==> src/rtl/rv32m_div_unit.sv <==
// Iterative radix-2 restoring divider for RV32M DIV/DIVU/REM/REMU.
// One quotient bit per cycle on operand magnitudes, sign-corrected at the end.
module rv32m_div_unit #(
  parameter int XLEN = 32
) (
  input  logic                   clk,
  input  logic                   rst_n,
  input  logic                   start,
  input  logic [1:0]             op,
  input  logic [XLEN-1:0]        dividend,
  input  logic [XLEN-1:0]        divisor,
  input  logic                   flush,
  output logic                   busy,
  output logic                   done,
  output logic signed [XLEN-1:0] result
);

  localparam int CW = $clog2(XLEN) + 1;

  typedef enum logic [1:0] {IDLE, CALC, DONE} state_t;

  state_t          state_reg;
  logic [XLEN-1:0] quot_reg;
  logic [XLEN:0]   rem_reg;
  logic [XLEN:0]   dvs_reg;
  logic [CW-1:0]   count_reg;
  logic            rem_op_reg;
  logic            neg_q_reg;
  logic            neg_r_reg;
  logic            busy_reg;
  logic            done_reg;
  logic [XLEN-1:0] result_reg;

  // Operand decode for the accepting edge
  logic            is_signed;
  logic            a_neg;
  logic            b_neg;
  logic [XLEN-1:0] a_mag;
  logic [XLEN:0]   b_mag;
  logic            div_zero;
  logic            overflow;
  logic [XLEN-1:0] special_val;

  assign is_signed = ~op[0];
  assign a_neg     = is_signed & dividend[XLEN-1];
  assign b_neg     = is_signed & divisor[XLEN-1];
  assign a_mag     = a_neg ? (~dividend + XLEN'(1)) : dividend;
  assign b_mag     = {1'b0, (b_neg ? (~divisor + XLEN'(1)) : divisor)};
  assign div_zero  = (divisor == '0);
  assign overflow  = is_signed && (dividend == {1'b1, {(XLEN-1){1'b0}}})
                     && (divisor == {XLEN{1'b1}});

  // Divide-by-zero wins over overflow; overflow quotient is the dividend itself
  always_comb begin
    special_val = '0;
    if (div_zero)
      special_val = op[1] ? dividend : {XLEN{1'b1}};
    else if (overflow)
      special_val = op[1] ? '0 : dividend;
  end

  // One restoring step: the 33-bit compare keeps |-2^31| exact
  logic [XLEN:0]   shifted;
  logic [XLEN:0]   trial;
  logic            ge;
  logic [XLEN:0]   rem_next;
  logic [XLEN-1:0] quot_next;
  logic [XLEN-1:0] q_final;
  logic [XLEN-1:0] r_final;

  assign shifted   = {rem_reg[XLEN-1:0], quot_reg[XLEN-1]};
  assign trial     = shifted - dvs_reg;
  assign ge        = (shifted >= dvs_reg);
  assign rem_next  = ge ? trial : shifted;
  assign quot_next = {quot_reg[XLEN-2:0], ge};
  assign q_final   = neg_q_reg ? (XLEN'(0) - quot_next) : quot_next;
  assign r_final   = neg_r_reg ? (XLEN'(0) - rem_next[XLEN-1:0]) : rem_next[XLEN-1:0];

  always_ff @(posedge clk or negedge rst_n) begin
    if (!rst_n) begin
      state_reg  <= IDLE;
      quot_reg   <= '0;
      rem_reg    <= '0;
      dvs_reg    <= '0;
      count_reg  <= '0;
      rem_op_reg <= 1'b0;
      neg_q_reg  <= 1'b0;
      neg_r_reg  <= 1'b0;
      busy_reg   <= 1'b0;
      done_reg   <= 1'b0;
      result_reg <= '0;
    end else if (flush) begin
      state_reg <= IDLE;
      busy_reg  <= 1'b0;
      done_reg  <= 1'b0;
    end else begin
      case (state_reg)
        IDLE: begin
          if (start) begin
            rem_op_reg <= op[1];
            neg_q_reg  <= a_neg ^ b_neg;
            neg_r_reg  <= a_neg;
            dvs_reg    <= b_mag;
            quot_reg   <= a_mag;
            rem_reg    <= '0;
            count_reg  <= '0;
            if (div_zero || overflow) begin
              result_reg <= special_val;
              state_reg  <= DONE;
              done_reg   <= 1'b1;
            end else begin
              state_reg <= CALC;
              busy_reg  <= 1'b1;
            end
          end
        end
        CALC: begin
          rem_reg   <= rem_next;
          quot_reg  <= quot_next;
          count_reg <= count_reg + CW'(1);
          if (count_reg == CW'(XLEN - 1)) begin
            result_reg <= rem_op_reg ? r_final : q_final;
            state_reg  <= DONE;
            busy_reg   <= 1'b0;
            done_reg   <= 1'b1;
          end
        end
        DONE: begin
          state_reg <= IDLE;
          done_reg  <= 1'b0;
        end
        default: begin
          state_reg <= IDLE;
          busy_reg  <= 1'b0;
          done_reg  <= 1'b0;
        end
      endcase
    end
  end

  assign busy   = busy_reg;
  assign done   = done_reg;
  assign result = result_reg;

endmodule
==> config.mk <==
export PLATFORM = asap7
export DESIGN_NAME = rv32m_div_unit
export DESIGN_NICKNAME = d
export VERILOG_FILES = /design/src/rtl/rv32m_div_unit.sv
export SDC_FILE = /design/constraint.sdc
export NUM_CORES = 1
export LEC_CHECK = 0
export BUFFER_PORTS_ARGS = -buffer_cell BUFx4_ASAP7_75t_R
export CORE_MARGIN = 1.2
export CORE_UTILIZATION = 62
export CORNER = WC
export DETAILED_ROUTE_END_ITERATION = 7
export PLACE_DENSITY = 0.81
export SLEW_MARGIN = 5
export SYNTH_ARGS = -nofsm -noshare
export SYNTH_HDL_FRONTEND = slang
export SYNTH_SLANG_ARGS = --single-unit
==> constraint.sdc <==
# times in ps, capacitances in fF
create_clock -name clk -period 1250 [get_ports clk]
set_input_delay 312.5 -clock clk [delete_from_list [all_inputs] [get_ports clk]]
set_output_delay 312.5 -clock clk [all_outputs]
set_load 3 [all_outputs]
==> metrics, run 1 <==
core region area=roughly 330 sq um; vias in the first global route=between 10,000 and 15,000; clock share of power=0.144; Reg power frac=0.273; global-route wire length before repair=between 7000 and 8000 microns; worst min-delay path category=flip-flop to flip-flop; largest net degree at the start of global routing=slightly below 80; CTS Buffer Depth=2; clk slew on worst S/H paths=23 ps; outcome=complete, no violations; Initial Util=0.629; Worst Skew=8.81 ps; # DRC=0; Max Cap Viol=0; crit path launch type=input port; io pins=~100; Final Instance Area=roughly 230 sq um; 1st-iter DRT viols=490; CTS H-tree lvls=4; Rel. slew slack=0.0986; placed inst area=approximately 220 sq um; PD cells=3150 mW/mm^2; share of cells above drive strength 1=0.389; post-DR vias/cell=around 8.8; die area=about 430 sq um; DRT Pass-1 Iters=6; Synth Flop Type=DFFASRHQNx1; CTS buffer count=17; Yosys cell types=38; via count=16,987; ys async rst share=1.00; hold buffers post-CTS=0; Mapped Avg Cell Area=around 0.13 sq um; Resized Gates After CTS=0; internal power=~410 uW; Fin Setup TNS=0 ps; Storage cell area=about 53 sq um; Worst EP required=1359 ps; Seq/Total Area, Yosys=0.257; gr usage total=0.144; largest cells by area after synthesis=DFFASRHQNx1, XNOR2x2, AO21x1; CP endpoint kind=flip-flop; Switch Pwr=~300 uW; mapped cell area=208 sq um; Placer Congestion=around 0.62; achievable frequency=893 MHz; Synth Instances=about 1,600; switching share of power=0.421; Routed Antenna Nets=0; DIE WIDTH=between 20 and 25 microns; final count of pins violating max slew=0; count leader, synth=DFFASRHQNx1; Final period util=0.895; final hold violations=0; CTS tree=done; unrepaired setup endpoints after global routing=false; CTS sink cnt=between 100 and 150; Synth top area share=0.257; final setup fails=0; HPWL Detailed=between 4000 and 5000 microns; crit path DAT=roughly 1200 ps; Routed WL=between 5000 and 6000 microns; Final min period=around 1100 ps; Antenna Cells=0; Post-synth top cells=DFFASRHQNx1, XNOR2x2, AO21x1; Die Y=slightly above 20 microns; WS Path Type=input port to flip-flop; combinational share of power=0.583; Pwr Total=715 uW; worst slew pin tran=between 200 and 300 ps; worst IR drop on VDD=roughly 1.4 mV; Leak=between 2 and 3 uW; Avg WL per Cell=about 2.7 microns; postcts setup bufs=0; Final #Nets=approximately 1,900; Clock Latency Late Sink=between 100 and 150 ps; global route overflow=0; IO buf count=around 100; site row count=67; Max Fanout on Critical Path=13; synthesized flop and latch total=about 140; Yosys warning total=1; leading area contributor after synthesis=DFFASRHQNx1; fillcell total=1,733; area occupied by multi-input gates=141 sq um; area grow syn2layout=9.54%; Clock Root Buffer=BUFx4
layout by cell type (no fill, tap or decap), types with 8 or more instances in the layout:
| cell type | synthesis | layout |
|---|---|---|
| AOI211x1 | 10 | 10 |
| XNOR2x2 | 127 | 127 |
| AOI21x1 | 60 | 60 |
| NAND2x1 | 99 | 99 |
| NAND3x1 | 10 | 10 |
| NOR2x1 | 29 | 29 |
| AO21x1 | 126 | 124 |
| NOR3x1 | 10 | 10 |
| AND2x2 | 105 | 105 |
| AO32x1 | 33 | 33 |
| BUFx10 | 0 | 19 |
| OA21x2 | 103 | 103 |
| OR2x2 | 55 | 55 |
| MAJx2 | 14 | 14 |
| AO31x2 | 9 | 9 |
| OR3x1 | 56 | 56 |
| XOR2x2 | 29 | 29 |
| AOI22x1 | 8 | 8 |
| OAI22x1 | 19 | 19 |
| AND5x1 | 17 | 17 |
| OR5x1 | 11 | 11 |
| BUFx2 | 109 | 20 |
| BUFx4 | 0 | 103 |
| OAI21x1 | 40 | 40 |
| INVx1 | 111 | 110 |
| AO22x1 | 17 | 17 |
| OA31x2 | 11 | 11 |
| OA211x2 | 74 | 74 |
| DFFASRHQNx1 | 141 | 141 |
| AND4x1 | 54 | 54 |
| AO221x1 | 21 | 21 |
| OR4x1 | 11 | 11 |
| TIEHIx1 | 1 | 141 |
| AND3x1 | 70 | 70 |
routing by layer:
metal / wire [microns] / global-route usage / up-vias / share of wire
M7: 0 / 0 / - / 0
M6: 0 / 0 / 0 / 0
M5: 102 / 0.0243 / 0 / 0.020
M4: 832 / 0.0417 / 123 / 0.16
M3: 2590 / 0.296 / 1569 / 0.49
M2: 1710 / 0.341 / 9259 / 0.33
M1: - / - / 6036 / -
stage by stage:
stage / hold WS [ps] / utilization / std cells / setup slack [ps]
floorplan: 79.6 / - / 1750 / 58.9
finish: 84.3 / 0.689 / 1932 / 131
detailed placement: 84.3 / 0.673 / 1902 / 22.9
global placement: 83.3 / 0.673 / 1902 / 29.3
CTS: 84.3 / 0.689 / 1932 / 145
global route: 88.6 / 0.689 / 1932 / 115
cell type report:
| type | instances | area share |
|---|---|---|
| inverters | 111 | 0.0214 |
| well taps | 134 | 0.0172 |
| clock buffers | 23 | 0.0194 |
| flip-flops and latches | 141 | 0.235 |
| tie cells | 141 | 0.0271 |
| multi-input cells | 1248 | 0.621 |
| repair buffers | 127 | 0.0547 |
| clock inverters | 7 | 0.00366 |
final timing paths:
kind	start	end	slack [ps]	depth (start not counted)
worst max-delay path	divisor[3]	result[16]	131	16
min in group asynchronous	rst_n	quot_reg[17]	176	1
max in group asynchronous	rst_n	dvs_reg[28]	880	2
worst min-delay path	neg_q_reg	neg_q_reg	84	1
worst max register to register	dvs_reg[2]	result[31]	153	14
worst min register to register	neg_q_reg	neg_q_reg	84	1
logic make-up after synthesis:
| group | synth area share |
|---|---|
| buf+inv | 0.0617 |
| other cells | 0.000211 |
| xor+xnor | 0.121 |
| fa+ha+maj | 0.00983 |
| simple gates | 0.238 |
| compound gates | 0.312 |
| flops | 0.257 |
worst max-delay path, cell delays in order:
cell and delay, ps:
BUFx4 38, OR5x1 88, OR4x1 68, OR5x1 78
OR4x1 76, OR4x1 67, OR3x1 51, OR3x1 65
NOR2x1 52, AOI21x1 40, AO21x2 46, INVx1 70
BUFx2 76, AND3x1 45, AO21x1 29, NOR2x1 19
power groups by stage:
stage | registers, uW | logic, uW | clock network (uW)
6_report | 195 | 417 | 103
5_1_grt | 198 | 431 | 107
4_1_cts | 194 | 413 | 103
3_5_place_dp | 196 | 412 | 0
3_3_place_gp | 195 | 407 | 0
2_1_floorplan | 178 | 356 | 0
Note: power is estimated with default switching activity, not from simulation.
==> run 2, diff against run 1 <==
--- a/config.mk
+++ b/config.mk
@@ -6,7 +6,7 @@
 export NUM_CORES = 1
 export LEC_CHECK = 0
 export BUFFER_PORTS_ARGS = -buffer_cell BUFx4_ASAP7_75t_R
-export CORE_MARGIN = 1.2
+export CORE_MARGIN = 1
 export CORE_UTILIZATION = 62
 export CORNER = WC
 export DETAILED_ROUTE_END_ITERATION = 7
==> constraint.sdc (replaced) <==
# times in ps, capacitances in fF
create_clock -name clk -period 1270 [get_ports clk]
set_input_delay 317.5 -clock clk [delete_from_list [all_inputs] [get_ports clk]]
set_output_delay 317.5 -clock clk [all_outputs]
set_load 3 [all_outputs]
==> run 2 against run 1 <==
Effect of this change: clock power is essentially flat; via count shrank 0.72%; combinational power shrank 1%; critical endpoint is now result[13]; flip-flop and latch count is the same; total power shrank 1.5%; non-clock buffer count shrank 2.
==> metrics, run 2 (synthesized netlist as in run 1, its figures left out) <==
area grow syn2layout=9.43%; crit path launch type=input port; M2 Use GR=0.356; fin util=0.688; CP max stage cell=OR5x1; grt M3 use=0.312; clk slew on worst S/H paths=between 20 and 25 ps; 1st-iter DRT viols=between 400 and 500; die area=roughly 400 sq um; WHS=about 83 ps; HPWL Detailed=around 4000 microns; Routed WL=~5200 microns; Worst Skew=between 8 and 9 ps; min-delay src=result[27]; largest net degree at the start of global routing=66; CTS tree=done; Die Y=just over 20 microns; CTS H-tree lvls=4; post-DR vias/cell=8.73; achievable frequency=869 MHz; CTS buffer count=17; IO buf count=103; worst IR drop on VDD=approximately 1.3 mV; global route overflow=0; Setup WS pre-CTS=2.77 ps; global-route wire length before repair=about 7900 microns; # DRC=0; busiest grt layer=M2; CTS sink cnt=~140; Rel. slew slack=0.0895; Max Cap Viol=0; worst min-delay path category=flip-flop to flip-flop; outcome=complete, no violations; DIE WIDTH=just over 20 microns; unrepaired setup endpoints after global routing=false; delay-heaviest family, CP=simple AND/OR/NAND/NOR gates; Worst Hold Depth=1; Final min period=approximately 1200 ps; Buf/Inv on CP=2; Fin Setup TNS=0 ps; final hold violations=0; Routed Antenna Nets=0; Worst EP required=1355 ps; final count of pins violating max slew=0; commonest non-fill, non-tap cells in the layout=DFFASRHQNx1, TIEHIx1, XNOR2x2; vias in the first global route=14,846; Resized Gates After CTS=0; Worst path depth=15; worst slew pin tran=around 290 ps; WS Path Type=input port to flip-flop; crit path DAT=1236 ps; Clock Root Buffer=BUFx4; postcts setup bufs=0; io pins=approximately 100; R2R cell count=14; Antenna Cells=0; share of cells above drive strength 1=0.389; Final period util=0.906; hold buffers post-CTS=0; CP endpoint kind=flip-flop; PnR worst setup slack=119 ps; GR M4 Demand/Resource=0.0371; CP startpoint=divisor[4]; Placer Congestion=0.633; placed inst area=222 sq um; Worst path most repeated cell=OR4x1; Avg WL per Cell=2.68 microns; Clock Latency Late Sink=around 130 ps; Final #Nets=about 1,900; core region area=about 330 sq um; Final Instance Area=227 sq um; PD cells=around 3100 mW/mm^2; DRT Pass-1 Iters=4; final setup fails=0; gr usage total=0.150; Max Fanout on Critical Path=16; Worst path max stage delay=approximately 91 ps; Worst R2R Start=dvs_reg[2]; critical-path cell list=BUFx4 -> OR5x1 -> OR4x1 -> OR5x1 -> OR4x1 -> OR4x1 -> OR3x1 -> OR3x1 -> NOR2x1 -> BUFx3 -> AND2x2 -> OA21x2 -> AOI21x1 -> OA211x2 -> AOI21x1; CTS Buffer Depth=2; Leak=roughly 2.5 uW; Initial Util=0.629; via count=~17,000; site row count=67
-- run 2: changes by cell type in the layout (fill, tap and decap cells not counted) --
cell,delta
BUFx3,+2
BUFx5,+1
CKINVDCx5p33,-1
BUFx2,-2
BUFx6f,-1
INVx6,+1
BUFx8,+1
BUFx10,-1
-- run 2: final cells by class --
cell class | instances | area (sq um)
Sequential cell | 141 | 53.5
Tie cell | 141 | 6.17
Clock buffer | 25 | 4.52
Inverter | 111 | 4.87
Timing Repair Buffer | 125 | 12.3
Multi-Input combinational cell | 1248 | 141
Clock inverter | 7 | 0.627
Fill cell | 1782 | 103
Tap cell | 134 | 3.91
-- run 2: power by group --
group / internal (uW) / switching (uW) / leakage, uW
sequential: 141 / 50.3 / 0.328
combinational: 206 / 203 / 2.09
clock: 58.9 / 43.1 / 0.101
total: 406 / 296 / 2.52
-- run 2: final timing paths --
| check | slack, ps | end |
|---|---|---|
| hold reg to reg | 83 | result[27] |
| setup / recovery | 119 | result[13] |
| hold / removal | 83 | result[27] |
| setup reg to reg | 185 | result[23] |
| max in group asynchronous | 831 | result[21] |
| min in group asynchronous | 198 | dvs_reg[23] |
-- run 2: stage by stage --
step                      total power (uW)  std cells
after CTS                              699       1932
after detailed placement               597       1900
final                                  704       1932
after global placement                 592       1900
after floorplan                        526       1750
after global routing                   725       1932
-- run 2: routing by layer --
layer	wire length, microns	share of wire
M2	1720	0.33
M5	92	0.018
M7	0	0
M3	2560	0.49
M6	0	0
M4	799	0.15
==> run 3, diff against run 2 <==
--- a/config.mk
+++ b/config.mk
@@ -5,11 +5,12 @@
 export SDC_FILE = /design/constraint.sdc
 export NUM_CORES = 1
 export LEC_CHECK = 0
-export BUFFER_PORTS_ARGS = -buffer_cell BUFx4_ASAP7_75t_R
+export BUFFER_PORTS_ARGS = -buffer_cell BUFx2_ASAP7_75t_R
 export CORE_MARGIN = 1
 export CORE_UTILIZATION = 62
 export CORNER = WC
 export DETAILED_ROUTE_END_ITERATION = 7
+export HOLD_SLACK_MARGIN = 8.0
 export PLACE_DENSITY = 0.81
 export SLEW_MARGIN = 5
 export SYNTH_ARGS = -nofsm -noshare
==> run 3 against run 2 <==
Effect of this change: via count is 0.59% lower; critical path depth stayed put; design area is 1.1% lower; sequential share of layout area is 0.27 points higher; flip-flop and latch count stayed put; global-route usage hardly changed; first-iteration DRC count is 6.3% lower; sequential power hardly changed; total power is 0.76% lower; non-clock buffer count is 2 lower; core utilization is 0.77 points lower; routed wire length is 0.12% lower; critical path type unchanged.
==> metrics, run 3 (synthesized netlist as in run 1, its figures left out) <==
Routed Antenna Nets=0; Routed WL=a little over 5000 microns; CTS sink cnt=about 140; outcome=complete, no violations; Clock Latency Late Sink=around 130 ps; Resized Gates After CTS=0; site row count=between 60 and 70; worst min-delay path category=flip-flop to flip-flop; vias in the first global route=14,860; hold buffers post-CTS=0; CP endpoint kind=flip-flop; Worst Skew=8.38 ps; post-DR vias/cell=around 8.7; CTS buffer count=17; final hold violations=0; Max Fanout on Critical Path=16; Final #Nets=approximately 1,900; via count=~17,000; achievable frequency=slightly below 900 MHz; Final period util=0.905; commonest non-fill, non-tap cells in the layout=DFFASRHQNx1, TIEHIx1, XNOR2x2; worst slew pin tran=between 200 and 300 ps; Avg WL per Cell=2.68 microns; IO buf count=103; worst IR drop on VDD=1.49 mV; CTS tree=done; 1st-iter DRT viols=between 400 and 500; Worst EP required=1353 ps; core region area=between 300 and 400 sq um; PD cells=just over 3000 mW/mm^2; CTS Buffer Depth=2; Placer Congestion=~0.62; # DRC=0; fillcell total=1,807; Clock Root Buffer=BUFx4; Max Cap Viol=0; global route overflow=0; final count of pins violating max slew=0; crit path launch type=input port; Pwr Total=between 600 and 700 uW; WS Path Type=input port to flip-flop; Die Y=~20 microns; Final min period=1150 ps; Fin Setup TNS=0 ps; largest net degree at the start of global routing=74; crit path DAT=1233 ps; global-route wire length before repair=between 7000 and 8000 microns; Initial Util=0.629; CTS H-tree lvls=4; share of cells above drive strength 1=0.389; unrepaired setup endpoints after global routing=false; DIE WIDTH=20.3 microns; clk slew on worst S/H paths=between 20 and 25 ps; Antenna Cells=0; postcts setup bufs=0; Leak=2.45 uW; HPWL Detailed=roughly 4000 microns; Rel. slew slack=0.103; area grow syn2layout=8.20%; die area=412 sq um; io pins=~100; DRT Pass-1 Iters=4; gr usage total=0.150; final setup fails=0
==> run 3: through the flow <==
step           hold WS, ps  instances  area, sq um  worst slack, ps   util
4_1_cts               81.9       1930          225              133  0.680
3_5_place_dp          81.9       1898          219             6.00  0.663
5_1_grt               84.4       1930          225              106  0.680
6_report              82.0       1930          225              120  0.680
2_1_floorplan         79.6       1750          214             73.9      -
3_3_place_gp          81.6       1898          219             18.1  0.663
==> run 3: worst paths after layout <==
kind | from | end | slack [ps] | depth (start not counted)
min in group asynchronous | rst_n | dvs_reg[19] | 200 | 1
max in group asynchronous | rst_n | quot_reg[28] | 862 | 2
hold / removal | neg_q_reg | neg_q_reg | 82 | 1
hold reg to reg | neg_q_reg | neg_q_reg | 82 | 1
setup reg to reg | dvs_reg[2] | result[23] | 224 | 13
setup / recovery | divisor[3] | result[13] | 120 | 15
==> run 3: area by class of cell <==
| type | instances | area, sq um | share of cell area |
|---|---|---|---|
| multi-input combinational | 1248 | 141 | 0.629 |
| sequential | 141 | 53.5 | 0.238 |
| timing repair buffer | 123 | 9.24 | 0.0412 |
| tie | 141 | 6.17 | 0.0275 |
| clock buffer | 26 | 4.93 | 0.0219 |
| inverter | 111 | 4.87 | 0.0217 |
| tap | 134 | 3.91 | 0.0174 |
| clock inverter | 6 | 0.729 | 0.00325 |
==> run 3: report_power, final <==
part           internal (uW)  total (uW)  switching (uW)
Clock                   63.9         106            42.4
Sequential               141         192            50.5
Combinational            197         401             202
==> run 3: critical path: stages <==
cell	delay, ps
BUFx2	31
OR5x1	90
OR4x1	69
OR5x1	92
OR4x1	80
OR4x1	68
OR3x1	52
OR3x1	66
NOR2x1	65
BUFx5	80
AND2x2	74
OA21x2	48
AOI21x1	14
OA211x2	61
AOI21x1	20
==> run 3: layer usage <==
| layer | wire, microns | global-route usage | vias to the layer above |
|---|---|---|---|
| M5 | 98 | 0.0268 | 0 |
| M4 | 781 | 0.0454 | 105 |
| M2 | 1720 | 0.349 | 9123 |
| M6 | 0 | 0 | 0 |
| M1 | - | - | 6030 |
| M7 | 0 | 0 | - |
| M3 | 2570 | 0.310 | 1507 |
